## src/rtl/prop_plug_pkg.sv

```systemverilog
// Shared types and constants for the Prop Plug host emulator.
package prop_plug_pkg;

  typedef enum logic [1:0] {
    IDLE,
    DTR_LOW,
    BOOT_WAIT,
    STREAM
  } state_t;

  localparam int UART_FRAME_BITS = 10;
  localparam int UART_DATA_BITS  = 8;

  function automatic int clog2(input int v);
    int r;
    r = 0;
    while ((1 << r) < v) r = r + 1;
    return r;
  endfunction

endpackage

```

## src/rtl/prop_plug_host_if.sv

```systemverilog
// Byte-stream and session-control bundle between a boot loader and the Prop Plug host.
interface prop_plug_host_if;
  import prop_plug_pkg::*;

  logic                      start;
  logic [UART_DATA_BITS-1:0] tx_data;
  logic                      tx_valid;
  logic                      tx_ready;
  logic                      dtr_out;
  logic                      txd;
  logic                      streaming;
  logic                      busy;

  modport master (
    output start, tx_data, tx_valid,
    input  tx_ready, dtr_out, txd, streaming, busy
  );

  modport slave (
    input  start, tx_data, tx_valid,
    output tx_ready, dtr_out, txd, streaming, busy
  );

endinterface

```

## src/rtl/prop_plug_host_uart_tx_8n1.sv

```systemverilog
// 8N1 serialiser: start bit, eight data bits LSB first, stop bit, BIT_DIV clocks per bit.
module uart_tx_8n1
  import prop_plug_pkg::*;
#(
  parameter int BIT_DIV = 1389
) (
  input  logic                      clk,
  input  logic                      res,
  input  logic [UART_DATA_BITS-1:0] data,
  input  logic                      valid,
  output logic                      ready,
  output logic                      txd,
  output logic                      busy
);

  localparam int DIV_W  = clog2(BIT_DIV);
  localparam int BITS_W = clog2(UART_FRAME_BITS);

  logic [DIV_W-1:0]           div_cnt;
  logic [BITS_W-1:0]          bit_cnt;
  logic                       active;
  logic [UART_FRAME_BITS-1:0] shreg;
  logic                       bit_end;
  logic                       frame_end;

  assign bit_end   = (div_cnt == DIV_W'(BIT_DIV - 1));
  assign frame_end = active && bit_end && (bit_cnt == BITS_W'(UART_FRAME_BITS - 1));

  always_ff @(posedge clk) begin
    if (res) begin
      active  <= 1'b0;
      div_cnt <= '0;
      bit_cnt <= '0;
    end else if (!active) begin
      if (valid) begin
        active  <= 1'b1;
        div_cnt <= '0;
        bit_cnt <= '0;
      end
    end else if (bit_end) begin
      div_cnt <= '0;
      if (frame_end) begin
        active  <= 1'b0;
        bit_cnt <= '0;
      end else begin
        bit_cnt <= bit_cnt + 1'b1;
      end
    end else begin
      div_cnt <= div_cnt + 1'b1;
    end
  end

  // Shift register carries the whole frame; bit 0 is always the bit on the line.
  always_ff @(posedge clk) begin
    if (!active && valid) begin
      shreg <= {1'b1, data, 1'b0};
    end else if (active && bit_end) begin
      shreg <= {1'b1, shreg[UART_FRAME_BITS-1:1]};
    end
  end

  // ready means "idle on the next cycle", so the last stop-bit cycle counts.
  assign ready = !active || frame_end;
  assign busy  = active;
  assign txd   = active ? shreg[0] : 1'b1;

endmodule

```

## src/rtl/prop_plug_host.sv

```systemverilog
// Prop Plug host: drives DTR to reset the core, waits for boot, then streams bytes as 8N1.
module prop_plug_host
  import prop_plug_pkg::*;
#(
  parameter int BIT_DIV          = 1389,
  parameter int DTR_LOW_CYCLES   = 16000,
  parameter int BOOT_WAIT_CYCLES = 16000000
) (
  input  logic             clk,
  input  logic             res,
  prop_plug_host_if.slave  bus
);

  localparam int WAIT_MAX = (DTR_LOW_CYCLES > BOOT_WAIT_CYCLES) ? DTR_LOW_CYCLES : BOOT_WAIT_CYCLES;
  localparam int WAIT_W   = (clog2(WAIT_MAX) > 0) ? clog2(WAIT_MAX) : 1;

  state_t            state, state_nxt;
  logic [WAIT_W-1:0] cnt, cnt_nxt;
  logic              pending, pending_nxt;
  logic              uart_ready;
  logic              uart_busy;
  logic              uart_valid;
  logic              tx_ready;

  always_ff @(posedge clk) begin
    if (res) begin
      state   <= IDLE;
      cnt     <= '0;
      pending <= 1'b0;
    end else begin
      state   <= state_nxt;
      cnt     <= cnt_nxt;
      pending <= pending_nxt;
    end
  end

  always_comb begin
    state_nxt   = state;
    cnt_nxt     = cnt;
    pending_nxt = pending;
    case (state)
      IDLE: begin
        if (bus.start) begin
          state_nxt = DTR_LOW;
          cnt_nxt   = '0;
        end
      end
      DTR_LOW: begin
        if (bus.start) begin
          cnt_nxt = '0;
        end else if (cnt == WAIT_W'(DTR_LOW_CYCLES - 1)) begin
          state_nxt = BOOT_WAIT;
          cnt_nxt   = '0;
        end else begin
          cnt_nxt = cnt + 1'b1;
        end
      end
      BOOT_WAIT: begin
        if (bus.start) begin
          state_nxt = DTR_LOW;
          cnt_nxt   = '0;
        end else if (cnt == WAIT_W'(BOOT_WAIT_CYCLES - 1)) begin
          state_nxt = STREAM;
          cnt_nxt   = '0;
        end else begin
          cnt_nxt = cnt + 1'b1;
        end
      end
      STREAM: begin
        // A restart waits for the frame on the wire to finish its stop bit.
        if ((bus.start || pending) && uart_ready) begin
          state_nxt   = DTR_LOW;
          cnt_nxt     = '0;
          pending_nxt = 1'b0;
        end else if (bus.start) begin
          pending_nxt = 1'b1;
        end
      end
      default: begin
        state_nxt = IDLE;
        cnt_nxt   = '0;
      end
    endcase
  end

  assign tx_ready   = (state == STREAM) && !bus.start && !pending && !uart_busy;
  assign uart_valid = bus.tx_valid && tx_ready;

  uart_tx_8n1 #(
    .BIT_DIV (BIT_DIV)
  ) u_uart (
    .clk   (clk),
    .res   (res),
    .data  (bus.tx_data),
    .valid (uart_valid),
    .ready (uart_ready),
    .txd   (bus.txd),
    .busy  (uart_busy)
  );

  assign bus.tx_ready  = tx_ready;
  assign bus.dtr_out   = (state == BOOT_WAIT) || (state == STREAM);
  assign bus.streaming = (state == STREAM);
  assign bus.busy      = uart_busy;

endmodule

```

## src/flat_wrapper.sv

```systemverilog
// flat-port wrapper written by rule: the top's interface ports become plain ports
module prop_plug_host_flat import prop_plug_pkg::*;
#(
  parameter int BIT_DIV          = 1389,
  parameter int DTR_LOW_CYCLES   = 16000,
  parameter int BOOT_WAIT_CYCLES = 16000000
)
  (clk, res, bus_start, bus_tx_data, bus_tx_valid, bus_tx_ready, bus_dtr_out, bus_txd, bus_streaming, bus_busy);
  prop_plug_host_if bus_i ();
  input  logic clk;
  input  logic res;
  input wire logic [$bits(bus_i.start)-1:0] bus_start;
  input wire logic [$bits(bus_i.tx_data)-1:0] bus_tx_data;
  input wire logic [$bits(bus_i.tx_valid)-1:0] bus_tx_valid;
  output wire logic [$bits(bus_i.tx_ready)-1:0] bus_tx_ready;
  output wire logic [$bits(bus_i.dtr_out)-1:0] bus_dtr_out;
  output wire logic [$bits(bus_i.txd)-1:0] bus_txd;
  output wire logic [$bits(bus_i.streaming)-1:0] bus_streaming;
  output wire logic [$bits(bus_i.busy)-1:0] bus_busy;
  assign bus_i.start = bus_start;
  assign bus_i.tx_data = bus_tx_data;
  assign bus_i.tx_valid = bus_tx_valid;
  assign bus_tx_ready = bus_i.tx_ready;
  assign bus_dtr_out = bus_i.dtr_out;
  assign bus_txd = bus_i.txd;
  assign bus_streaming = bus_i.streaming;
  assign bus_busy = bus_i.busy;
  prop_plug_host #(.BIT_DIV(BIT_DIV), .DTR_LOW_CYCLES(DTR_LOW_CYCLES), .BOOT_WAIT_CYCLES(BOOT_WAIT_CYCLES)) u_core (.clk(clk), .res(res), .bus(bus_i));
endmodule
```

## config.mk

```make
export PLATFORM = asap7
export DESIGN_NAME = prop_plug_host_flat
export DESIGN_NICKNAME = d
export VERILOG_FILES = /design/src/rtl/prop_plug_pkg.sv /design/src/rtl/prop_plug_host_if.sv /design/src/rtl/prop_plug_host_uart_tx_8n1.sv /design/src/rtl/prop_plug_host.sv /design/src/flat_wrapper.sv
export SDC_FILE = /design/constraint.sdc
export NUM_CORES = 1
export LEC_CHECK = 0
export BUFFER_PORTS_ARGS = -buffer_cell BUFx4_ASAP7_75t_R
export CAP_MARGIN = 25
export CORE_MARGIN = 3
export CORE_UTILIZATION = 35
export CORNER = TC
export CTS_CLUSTER_SIZE = 28
export DETAILED_ROUTE_END_ITERATION = 10
export PLACE_DENSITY = 0.61
export SYNTH_ARGS = -nofsm -noshare
export SYNTH_HDL_FRONTEND = slang
export SYNTH_SLANG_ARGS = --single-unit
```

## constraint.sdc

```tcl
# times in ps, capacitances in fF
create_clock -name clk -period 400 [get_ports clk]
set_input_delay 40 -clock clk [delete_from_list [all_inputs] [get_ports clk]]
set_output_delay 40 -clock clk [all_outputs]
set_load 0.5 [all_outputs]
```

=== After elaboration in Yosys (flattened, before gate mapping) ===
Cells that the tools add are included.

* Bits in registers: 52
* Input port bits: 12
* Output and inout bits: 5
* Logic and storage cells: 76

* Add/subtract/negate cells: 3
* Equality and inequality tests: 13
* Mux-type cells: 30
* Reductions and logical operators: 22

{| class="wikitable"
|+ Operator list
! operator !! number
|-
| $mux 24 || 6
|-
| $pmux 24 s4 || 1
|-
| $mux 11 || 3
|-
| $add 24x1->24 const B || 1
|-
| $eq 24x14->1 const B || 1
|-
| $eq 24x24->1 const B || 1
|-
| $mux 9 || 2
|-
| $mux 4 || 4
|-
| $mux 2 || 6
|-
| $add 11x1->11 const B || 1
|-
| $eq 11x11->1 const B || 1
|-
| $logic_and 1x1->1 || 8
|-
| $pmux 2 s4 || 1
|-
| $mux 1 || 7
|-
| $ne 2x1->1 const B || 3
|-
| $reduce_and 2->1 || 3
|-
| $reduce_bool 2->1 || 3
|-
| $reduce_and 5->1 || 1
|-
| $add 4x1->4 const B || 1
|-
| $eq 2x2->1 const B || 2
|-
| $eq 4x4->1 const B || 1
|-
| $ne 2x2->1 const B || 2
|-
| $logic_not 1->1 || 3
|-
| $logic_or 1x1->1 || 3
|-
| 3 further kinds || 3
|}

=== Logic depth before layout (Yosys ltp) ===
Gate-level depths: netlist of the first run.

* Depth after elaboration: 7
* Depth in mapped cells: 8
* Gate-level depth less buffers: 7

=== By module ===
From an unflattened synthesis of the first run, not the netlist that was laid out.

* Cells, all modules: 328
* Area total of the unflattened synthesis: 43.157 µm²

{| class="wikitable"
|+ By module, submodules not included
! module !! times used !! cells an instance !! area an instance (µm²) !! sequential area each (µm²)
|-
| prop_plug_host || 1 || 167 || 22.001 || 7.873
|-
| uart_tx_8n1 || 1 || 161 || 21.156 || 7.290
|}

=== Worst setup path after synthesis of the first run ===
OpenSTA, ideal clock, no wires.

* Path type: register -> register
* Start point: register u_core.cnt[7]
* End point: register u_core.cnt[15]
* Library setup time: 6.4 ps
* Arrival: 331.4 ps
* Required time: 393.6 ps
* Setup slack: 62.2 ps
* Cell stages (with the launch flop): 8
* Path buffers: 1
* Path through: DFFHQNx1 OR4x1 OR5x1 OR4x1 AO22x2 BUFx6f OA211x2 AO221x1

* Longest elaborated chain between the ends: 4

{| class="wikitable"
|+ Ends and longest elaborated chain
! item !! line !! RTL
|-
| from (decl) || prop_plug_host.sv:18 || <nowiki>logic [WAIT_W-1:0] cnt, cnt_nxt;</nowiki>
|-
| from (signal assigned) || prop_plug_host.sv:32 || <nowiki>cnt <= cnt_nxt;</nowiki>
|-
| $add 24x1->24, or another cell as far along || prop_plug_host.sv:55, prop_plug_host.sv:66 ||
|-
| $mux 24, on equally long branches || prop_plug_host.sv:62, prop_plug_host.sv:51 ||
|-
| $mux 24, on equally long branches || prop_plug_host.sv:59, prop_plug_host.sv:49 ||
|-
| $pmux 24 s4 (*) || prop_plug_host.sv:41 || <nowiki>case (state)</nowiki>
|}

Every way passes the cells marked *; elsewhere a longest branch is shown, timed or not.
A chain may end at the register's enable or synchronous reset.

=== Worst setup path after layout of the first run ===
* Start point: register u_core.cnt[8]
* End point: register u_core.cnt[15]

The elaborated chain is that of the path after synthesis.

==> key figures, run 1 <==
Run status
  • Outcome: complete, no violations

Cells and area
  • Area grow syn2layout: 10.4%
  • Area of the multi-input gates: 24.9 um^2
  • ANT cells: 0
  • Non-Filler Instances: 457
  • Share of layout cells above drive strength 1: 0.194
  • Layout Nets: 388
  • # fillers: roughly 590
  • Finished Cell Area: between 40 and 50 um^2
  • Reg area: ~15 um^2

Floorplan
  • Cell Rows: 40
  • Die height: approximately 17 um
  • Die width: around 17 um
  • IO Count: 17
  • Core ar.: approximately 120 um^2
  • Initial Util: 0.363
  • Die area: 295 um^2

Clocking
  • Max clock buf depth: 2
  • Post-CTS setup buffers: 0
  • Worst-path clk slew: approximately 32 ps
  • H-Tree Depth: 2
  • CTS Buf Count: 5
  • Clock tree from TritonCTS: built
  • Hold-fix buffers, CTS: 0
  • # resized after CTS: 0
  • Worst skew pair latency: ~62 ps
  • Num Clock Sinks: between 50 and 60
  • Root Driver: BUFx4

GRT
  • Vias in the first global route: 2,980
  • M3 Track Usage GR: 0.0645
  • First-pass GRT wire length: 1.41 mm
  • Grt M2 use: 0.0871
  • M4 Track Usage GR: 0.00966
  • Global route overflow: 0
  • Largest net degree at the start of global routing: 35
  • Gr usage total: 0.0348
  • GR peak layer: M2

Synth
  • Synth top area cells: DFFHQNx1, OR3x1, NOR2x1, INVx1, AO21x1
  • Ys Warns: 1
  • Area share of the largest cell type after synthesis: 0.348
  • Post-Syn Area: roughly 44 um^2
  • Sequential share of the synthesized area: 0.348
  • Cell variety after synth: 32
  • Top-count cell post-synth: DFFHQNx1
  • Area leader, netlist: DFFHQNx1
  • Synth cell count leaders: DFFHQNx1, INVx1, OR3x1
  • Syn Inst Count: 361
  • Synthesized Nets: ~370
  • Synth Register Bits: 52
  • Asr flop ratio synth: 0
  • Top FF cell, synth: DFFHQNx1
  • Mean Syn Cell Area: between 0.1 and 0.15 um^2

Place
  • Cell Count Post-Placement: around 450
  • Placed inst area: ~47 um^2
  • IO Port Bufs: 16
  • GPL Wtd Cong: about 0.51
  • Setup slack at placement: around 33 ps
  • HPWL after DPL: just over 600 um

Worst setup path
  • Critical Path RT: about 460 ps
  • Worst Path Max Fanout: 20
  • Worst setup SP type: flip-flop
  • Critical Path Sink Type: flip-flop
  • Setup CP Type: flip-flop to flip-flop
  • Crit path DAT: between 400 and 500 ps

Timing
  • Fin Setup TNS: 0 ps
  • Max-slew headroom at the worst pin: 0.563
  • Achievable frequency: between 2000 and 3000 MHz
  • Min Tclk post-route: about 380 ps
  • Clock Skew: just over 6 ps
  • Fin. Hold Viols: 0
  • Worst-Margin Slew: 140 ps
  • Final WS setup: between 20 and 25 ps
  • Hold Slack: ~12 ps
  • Tcrit/Tclk final: 0.941
  • Final setup fails: 0
  • RSZ-0062 raised after global routing: false
  • Slew Viols, Final: 0

Hold path
  • Min-Delay Path Class: primary input to flip-flop

Drt
  • Post-Route WL: approximately 850 um
  • Drt first pass iters: 3
  • Wire per inst: about 1.9 um
  • Post-DR vias/cell: between 7 and 8
  • DR vias: 3,245
  • DRC viols: 0
  • 1st-iter DRT viols: about 120
  • ANT nets after route: 0

Power
  • Leak pwr: 43.5 nW
  • Max IR drop VDD: 2.97 mV
  • PwrDens: 5660 mW/mm^2

Flow run
  • # Max-Cap Violations: 0
[flip-flops by register name (all words and copies together) (netlist names)]
signal	flops
u_core.u_uart.busy	1
u_core.u_uart.shreg	9
u_core.state	2
u_core.u_uart.div_cnt	11
u_core.cnt	24
u_core.pending	1
u_core.u_uart.bit_cnt	4
[worst max-delay path: stages, from the launching register on]
cell and delay, ps:
DFFHQNx1 72, OR4x1 58, OR5x1 53, OR4x1 49
AO22x2 53, OA211x2 54, AO221x1 31
[report_power, final]
part | switching (mW) | internal [mW] | leakage (nW) | total (mW)
combinational | 0.00971 | 0.00569 | 30.7 | 0.0154
sequential | 0.000541 | 0.153 | 11.4 | 0.153
clock | 0.0521 | 0.0517 | 1.51 | 0.104
total | 0.0624 | 0.210 | 43.5 | 0.273
[layout by cell type, fill, tap and decap left out, types with 2 or more instances in the layout]
| cell | instances |
|---|---|
| BUFx3 | 9 |
| DFFHQNx1 | 52 |
| OR3x1 | 35 |
| AOI211x1 | 4 |
| AND4x1 | 7 |
| AO21x1 | 25 |
| AO221x1 | 8 |
| AOI21x1 | 12 |
| OAI21x1 | 8 |
| INVx1 | 51 |
| OA211x2 | 6 |
| OA21x2 | 13 |
| BUFx4 | 21 |
| AND5x1 | 5 |
| OR2x2 | 6 |
| AO32x1 | 7 |
| NAND2x1 | 12 |
| NOR3x1 | 3 |
| AO22x1 | 3 |
| OR4x1 | 20 |
| AND2x2 | 9 |
| NAND3x1 | 3 |
| XNOR2x2 | 2 |
| OR5x1 | 7 |
| AND3x1 | 12 |
| NOR2x1 | 29 |
[cells by family (layout without fill, tap and decap cells)]
logic type                after synthesis  count (layout)  synth area share
xor gates and xnor gates                3               3            0.0110
DFF                                    52              52             0.348
buffers and inverters                  68              84            0.0816
and+or+nand+nor                       148             148             0.324
AOI/OAI and AO/OA                      90              90             0.236
[per-layer routing]
layer  share of wire  wire (um)  vias up
M7                 0          0        -
M6                 0          0        0
M5            0.0094          8        0
M4             0.059         50        7
M3              0.46        391      113
M2              0.47        403     1799
M1                 -          -     1326
[layout make-up]
| type | count | area share |
|---|---|---|
| inverters | 51 | 0.0463 |
| well taps | 80 | 0.0484 |
| clock buffers | 7 | 0.0212 |
| multi-input cells | 241 | 0.517 |
| clock inverters | 1 | 0.00212 |
| flip-flops and latches | 52 | 0.315 |
| repair buffers | 25 | 0.0503 |
[through the flow]
stage | power (mW) | utilization
2_1_floorplan | 0.172 | -
3_5_place_dp | 0.176 | 0.392
5_1_grt | 0.280 | 0.401
3_3_place_gp | 0.176 | 0.392
4_1_cts | 0.275 | 0.401
6_report | 0.273 | 0.401
[path summary, 6_finish.rpt]
| check | from | endpoint | slack [ps] | depth (start not counted) |
|---|---|---|---|---|
| max | u_core.cnt[8] | u_core.cnt[15] | 23 | 6 |
| min | bus_tx_data[0] | u_core.u_uart.shreg[1] | 12 | 2 |
| max reg2reg | u_core.cnt[8] | u_core.cnt[15] | 23 | 6 |
| min reg2reg | u_core.u_uart.shreg[1] | u_core.u_uart.shreg[0] | 58 | 1 |
Note: power is estimated with default switching activity, not from simulation.
==> run 2: changes to the inputs <==
Settings changed: ABC_AREA set to 1, CAP_MARGIN 25 to unset.
==> run 2 against run 1 <==
Compared with the run above: sequential power up 15%; via count up 0.34%; die area up 9.0%; clock skew up 1.2 ps; area after synthesis up 14%; first-iteration DRC count down 84%; count of clock-buffer cells in the layout unchanged; flip-flop and latch count unchanged; power up 34%; routed wire length up 2.5%; critical endpoint unchanged.
==> key figures, run 2 <==
Timing
  • Slew Viols, Final: 0
  • Fin. Hold Viols: 0
  • Worst-Margin Slew: around 110 ps
  • Achievable frequency: roughly 3000 MHz
  • RSZ-0062 raised after global routing: false
  • Tcrit/Tclk final: 0.823
  • Final setup fails: 0
  • Clock Skew: between 7 and 8 ps
  • Fin Setup TNS: 0 ps
  • Hold Slack: 14.5 ps
  • Min Tclk post-route: approximately 330 ps
  • Max-slew headroom at the worst pin: 0.644

Floorplan
  • Cell Rows: between 40 and 50
  • Die area: 321 um^2
  • Die height: roughly 18 um
  • IO Count: 17
  • Core ar.: 138 um^2
  • Die width: between 15 and 20 um
  • Initial Util: 0.360

Cells and area
  • Area grow syn2layout: 9.77%
  • Largest Register: u_core.cnt
  • Area of the multi-input gates: between 30 and 40 um^2
  • Share of layout cells above drive strength 1: 0.202
  • Layout Nets: between 400 and 500
  • Reg area: 15.2 um^2
  • Regs by FF count: u_core.cnt (24), u_core.u_uart.div_cnt (11), u_core.u_uart.shreg (9)
  • Most frequent cells in the layout: NAND2x1, INVx1, DFFHQNx1
  • Commonest non-fill, non-tap cell in the layout: NAND2x1
  • # fillers: roughly 650
  • Non-Filler Instances: 522
  • Max reg flops: 24
  • ANT cells: 0

Clocking
  • H-Tree Depth: 2
  • Worst-path clk slew: 38 ps
  • Max clock buf depth: 2
  • Num Clock Sinks: between 50 and 60
  • Hold-fix buffers, CTS: 3
  • Root Driver: BUFx4
  • Post-CTS setup buffers: 0
  • # resized after CTS: 0
  • Clock tree from TritonCTS: built
  • CTS Buf Count: 5
  • Worst skew pair latency: 65 ps

Drt
  • DRC viols: 0
  • DR WL M3: 424 um
  • Post-DR vias/cell: 6.24
  • Top Layer Used: M5
  • Wl on M2: between 300 and 400 um
  • Wire per inst: between 1.5 and 2 um
  • 1st-iter DRT viols: 20
  • Drt first pass iters: 4
  • ANT nets after route: 0
  • Post-Route WL: a little under 900 um
  • M4 wire len: 72 um
  • DR vias: between 3,000 and 4,000

Worst setup path
  • Crit path DAT: between 300 and 400 ps
  • Reg2Reg Setup Slack: approximately 70 ps
  • Setup CP Type: flip-flop to flip-flop
  • Critical path origin: u_core.cnt[0]
  • Critical Path RT: approximately 450 ps
  • Worst setup SP type: flip-flop
  • Setup crit end: u_core.cnt[15]
  • Worst reg2reg path depth: 8
  • Worst r2r src: u_core.cnt[0]
  • Critical Path Sink Type: flip-flop
  • Worst Path Max Fanout: 24
  • Reg2reg end: u_core.cnt[15]

GRT
  • Global route overflow: 0
  • First-pass GRT wire length: ~1.4 mm
  • Gr usage total: 0.0328
  • Vias in the first global route: approximately 3,100
  • Largest net degree at the start of global routing: 31

Synth
  • Mean Syn Cell Area: 0.119 um^2
  • Sequential share of the synthesized area: 0.305
  • Syn Inst Count: about 420
  • Area share of the largest cell type after synthesis: 0.305
  • Area leader, netlist: DFFHQNx1
  • Post-Syn Area: about 50 um^2
  • Synth cell count leaders: NAND2x1, INVx1, DFFHQNx1
  • Asr flop ratio synth: 0
  • Synth top area cells: DFFHQNx1, NAND2x1, AOI21x1, NOR2x1, XOR2x2
  • Cell variety after synth: 31
  • Ys Warns: 1
  • Top FF cell, synth: DFFHQNx1
  • Synth Register Bits: 52
  • Synthesized Nets: approximately 430
  • Top-count cell post-synth: NAND2x1

Flow run
  • # Max-Cap Violations: 0

Place
  • IO Port Bufs: 16
  • GPL Wtd Cong: between 0.5 and 0.6
  • HPWL after DPL: roughly 640 um
  • Cell Count Post-Placement: 510

Hold path
  • Min-Delay Path Class: primary input to flip-flop

Power
  • Max IR drop VDD: about 2.6 mV
  • PwrDens: ~6700 mW/mm^2
  • Leak pwr: slightly below 50 nW

Run status
  • Outcome: complete, no violations
run 2: cell count changes after synthesis, sizes merged, moves of 8 or more:
cell / before / now
XOR2: 1 / 18
OR3: 35 / 7
OR4: 20 / 2
AOI21: 12 / 35
AO21: 25 / 17
NAND2: 12 / 73
INV: 51 / 62
NOR2: 29 / 46
AND3: 12 / 25
run 2: critical path: stages (launching register included):
cell and delay (ps):
DFFHQNx1 71, NOR2x2 26, NAND2x2 31, NOR3x2 32
AOI21x1 31, AO21x1 23, BUFx3 55, OAI21x1 24
AOI21x1 15
run 2: final cells by class:
type                            count  share of cell area
Clock buffer                        7              0.0254
Tap cell                           86              0.0460
Inverter                           62              0.0505
Timing Repair Buffer               24              0.0417
Sequential cell                    52               0.278
Multi-Input combinational cell    290               0.556
Clock inverter                      1             0.00267
run 2: power breakdown:
group	switching [mW]	total (mW)	internal (mW)
sequential	0.00494	0.176	0.171
clock	0.0588	0.134	0.0748
combinational	0.0351	0.0574	0.0223
run 2: worst min path at each step:
stage | startpoint | to | depth (start not counted)
after global routing | bus_tx_data[6] | u_core.u_uart.shreg[7] | 3
after detailed placement | u_core.u_uart.shreg[3] | u_core.u_uart.shreg[3] | 2
after CTS | bus_tx_data[0] | u_core.u_uart.shreg[1] | 2
final | bus_tx_data[7] | u_core.u_uart.shreg[8] | 3
after global placement | u_core.u_uart.shreg[2] | u_core.u_uart.shreg[2] | 2
after floorplan | bus_tx_data[7] | u_core.u_uart.shreg[8] | 1
run 2: cells by family (layout without fill, tap and decap cells):
| logic type | after synthesis | count (layout) | share of synthesized area |
|---|---|---|---|
| AO/OA/AOI/OAI | 84 | 84 | 0.191 |
| XOR/XNOR | 18 | 18 | 0.0581 |
| buffers and inverters | 75 | 94 | 0.0848 |
| flip-flops | 52 | 52 | 0.305 |
| AND/OR/NAND/NOR | 188 | 188 | 0.361 |
run 2: per-stage QoR:
stage / power, mW / instance area (um^2) / util / setup WS, ps
2_1_floorplan: 0.235 / 49.7 / - / 110
3_3_place_gp: 0.240 / 52.7 / 0.382 / 77.4
3_5_place_dp: 0.240 / 52.7 / 0.382 / 74.2
4_1_cts: 0.369 / 54.5 / 0.395 / 69.1
5_1_grt: 0.376 / 54.5 / 0.395 / 52.8
6_report: 0.367 / 54.5 / 0.395 / 70.7
run 2: metal layers:
layer | vias up | track usage
M2 | 1786 | 0.0707
M7 | - | 0
M1 | 1373 | -
M5 | 0 | 0.00698
M3 | 87 | 0.0642
M6 | 0 | 0
M4 | 10 | 0.0173
==> run 3: changes to the inputs <==
Settings changed: ABC_AREA 1 to 0, PLACE_DENSITY 0.61 to 0.62.
Clock period 400 ps to 293 ps, I/O delays scaled along.
==> run 3 against run 2 <==
Compared with the run above: the run now ends with negative setup slack unresolved; final cell count is the same; global-route usage up 0.54 points; count of clock-buffer cells in the layout fell by 1; non-clock buffer count increased by 64; register-to-register slack got worse by 85 ps; worst setup slack got worse by 85 ps; highest routed layer unchanged.
==> key figures, run 3 (synthesis gave the netlist of run 1 again) <==
Clocking
  • CTS Buf Count: 5
  • Max clock buf depth: 2
  • Num Clock Sinks: 52
  • Clock tree from TritonCTS: built
  • Worst-path clk slew: 33 ps
  • Worst skew pair latency: approximately 62 ps
  • H-Tree Depth: 2
  • Root Driver: BUFx4

Timing
  • Tcrit/Tclk final: 1.05
  • Min Tclk post-route: between 300 and 400 ps
  • Slew Viols, Final: 0
  • Worst-Margin Slew: around 130 ps
  • Final WS setup: -14.7 ps
  • Max-slew headroom at the worst pin: 0.595
  • Fin. Hold Viols: 0
  • Hold Slack: about 12 ps
  • RSZ-0062 raised after global routing: true
  • Final setup fails: 16
  • Clock Skew: 5.19 ps
  • Achievable frequency: 3250 MHz

GRT
  • First-pass GRT wire length: roughly 1.5 mm
  • Gr usage total: 0.0382
  • Largest net degree at the start of global routing: 35
  • Global route overflow: 0
  • Vias in the first global route: 3,276

Hold path
  • Min-Delay Path Class: primary input to flip-flop

Power
  • Cell-internal power: about 0.3 mW
  • Psw: approximately 0.093 mW
  • Max IR drop VDD: between 4 and 5 mV
  • PwrDens: between 7000 and 8000 mW/mm^2
  • Leak pwr: about 57 nW
  • Clock Power Share: 0.383
  • Sw Ratio: 0.242
  • Comb power frac: 0.075
  • Seq pwr share: 0.542

Worst setup path
  • Critical path origin: u_core.u_uart.div_cnt[2]
  • Critical Path Sink Type: flip-flop
  • Reg2Reg Setup Slack: -15 ps
  • Worst r2r src: u_core.u_uart.div_cnt[2]
  • Setup CP Type: flip-flop to flip-flop
  • Setup crit end: u_core.u_uart.bit_cnt[3]
  • Crit path cell chain: OR3x1, OR5x1, BUFx3, OA33x2, OR4x1, XOR2x2, AND2x2
  • Critical Path RT: between 300 and 400 ps
  • Crit path DAT: between 300 and 400 ps
  • Worst Path Max Fanout: 3
  • Crit. path cell count: 7
  • Kind of cell adding the most delay to the critical path: simple AND/OR/NAND/NOR gates
  • Worst setup SP type: flip-flop
  • Crit path buffers/inverters: 1
  • Crit-path max cell delay: approximately 60 ps
  • Reg2reg end: u_core.u_uart.bit_cnt[3]
  • Crit-path slowest cell: DFFHQNx1
  • Worst reg2reg path depth: 7

Place
  • HPWL after DPL: about 700 um
  • Cell Count Post-Placement: just over 500
  • GPL Wtd Cong: between 0.5 and 0.6
  • IO Port Bufs: 16

Drt
  • DR WL M3: 450 um
  • Drt first pass iters: 3
  • Wl on M2: 435 um
  • DR vias: roughly 3,600
  • DRC viols: 0
  • ANT nets after route: 0
  • Wire per inst: about 1.8 um
  • 1st-iter DRT viols: 86
  • Post-DR vias/cell: 6.84
  • Post-Route WL: around 960 um
  • M4 wire len: about 63 um

Floorplan
  • Core ar.: around 120 um^2
  • Initial Util: 0.363
  • Die width: ~17 um
  • Die height: roughly 17 um
  • Cell Rows: 40
  • IO Count: 17
  • Die area: slightly below 300 um^2

Cells and area
  • Layout Nets: between 400 and 500
  • Reg area: 15.2 um^2
  • Share of layout cells above drive strength 1: 0.324
  • # fillers: 635
  • Regs by FF count: u_core.cnt (24), u_core.u_uart.div_cnt (11), u_core.u_uart.shreg (9)
  • Commonest non-fill, non-tap cell in the layout: BUFx3
  • Area of the multi-input gates: approximately 26 um^2
  • Non-Filler Instances: 522
  • Max reg flops: 24
  • Most frequent cells in the layout: BUFx3, DFFHQNx1, INVx1
  • Largest Register: u_core.cnt
  • ANT cells: 0
  • Area grow syn2layout: 25.8%

Flow run
  • # Max-Cap Violations: 0

Run status
  • Outcome: complete, but fails checks
  • Failing checks: negative setup slack
## run 3: changes by cell type in the layout (fill, tap and decap cells not counted), moves of 8 or more
| cell | previous run | this run |
|---|---|---|
| AND3x1 | 25 | 12 |
| XOR2x2 | 18 | 1 |
| INVx1 | 59 | 51 |
| OR4x1 | 2 | 20 |
| NAND2x1 | 69 | 12 |
| OR3x1 | 7 | 35 |
| NOR2x1 | 44 | 28 |
| AOI21x1 | 35 | 12 |
| BUFx3 | 4 | 66 |
## run 3: area by class of cell
| cell class | instances | share of cell area |
|---|---|---|
| Timing Repair Buffer | 88 | 0.150 |
| Sequential cell | 52 | 0.276 |
| Inverter | 51 | 0.0407 |
| Clock inverter | 2 | 0.00797 |
| Clock buffer | 6 | 0.0173 |
| Tap cell | 80 | 0.0425 |
| Multi-Input combinational cell | 243 | 0.465 |
## run 3: power groups by stage
| stage | sequential [mW] | combinational [mW] | clock, mW |
|---|---|---|---|
| 6_report | 0.209 | 0.0287 | 0.148 |
| 4_1_cts | 0.209 | 0.0283 | 0.150 |
| 2_1_floorplan | 0.219 | 0.0157 | 0 |
| 3_3_place_gp | 0.218 | 0.0253 | 0 |
| 5_1_grt | 0.209 | 0.0301 | 0.156 |
| 3_5_place_dp | 0.218 | 0.0256 | 0 |
## run 3: worst min path at each step
stage,from,to,cells after the start
after detailed placement,u_core.u_uart.shreg[1],u_core.u_uart.shreg[0],1
final,bus_tx_data[6],u_core.u_uart.shreg[7],3
after global routing,bus_tx_data[1],u_core.u_uart.shreg[2],3
after floorplan,bus_tx_data[0],u_core.u_uart.shreg[1],1
after global placement,u_core.u_uart.shreg[1],u_core.u_uart.shreg[0],1
after CTS,bus_tx_data[1],u_core.u_uart.shreg[2],3
## run 3: tightest hold or removal path, stage by stage
cell and delay, ps:
BUFx4 22, AO32x1 23, AO21x1 17
## run 3: timing repair
action	in CTS	in global routing
endpoints found under the setup margin	21	31
resized for setup	5	6
pin swaps	12	10
gates cloned	2	1
endpoints found under the hold margin	1	0
setup buffers	5	2
hold buffers	1	0
## run 3: stage by stage
stage | area (um^2) | TNS (ps) | setup slack [ps] | total power, mW | utilization
3_3_place_gp | 52.0 | -197 | -20.3 | 0.244 | 0.433
4_1_cts | 54.3 | -66.0 | -13.2 | 0.388 | 0.452
3_5_place_dp | 52.0 | -277 | -26.0 | 0.244 | 0.433
6_report | 54.9 | -107 | -14.7 | 0.385 | 0.457
5_1_grt | 54.9 | -285 | -22.3 | 0.395 | 0.457
2_1_floorplan | 43.7 | -438 | -36.2 | 0.234 | -
## run 3: metal layers
metal,share of wire,global-route usage,vias up
M5,0.0063,0.00520,0
M3,0.47,0.0742,160
M7,0,0,-
M1,-,-,1461
M2,0.46,0.0946,1940
M6,0,0,0
M4,0.066,0.00966,7
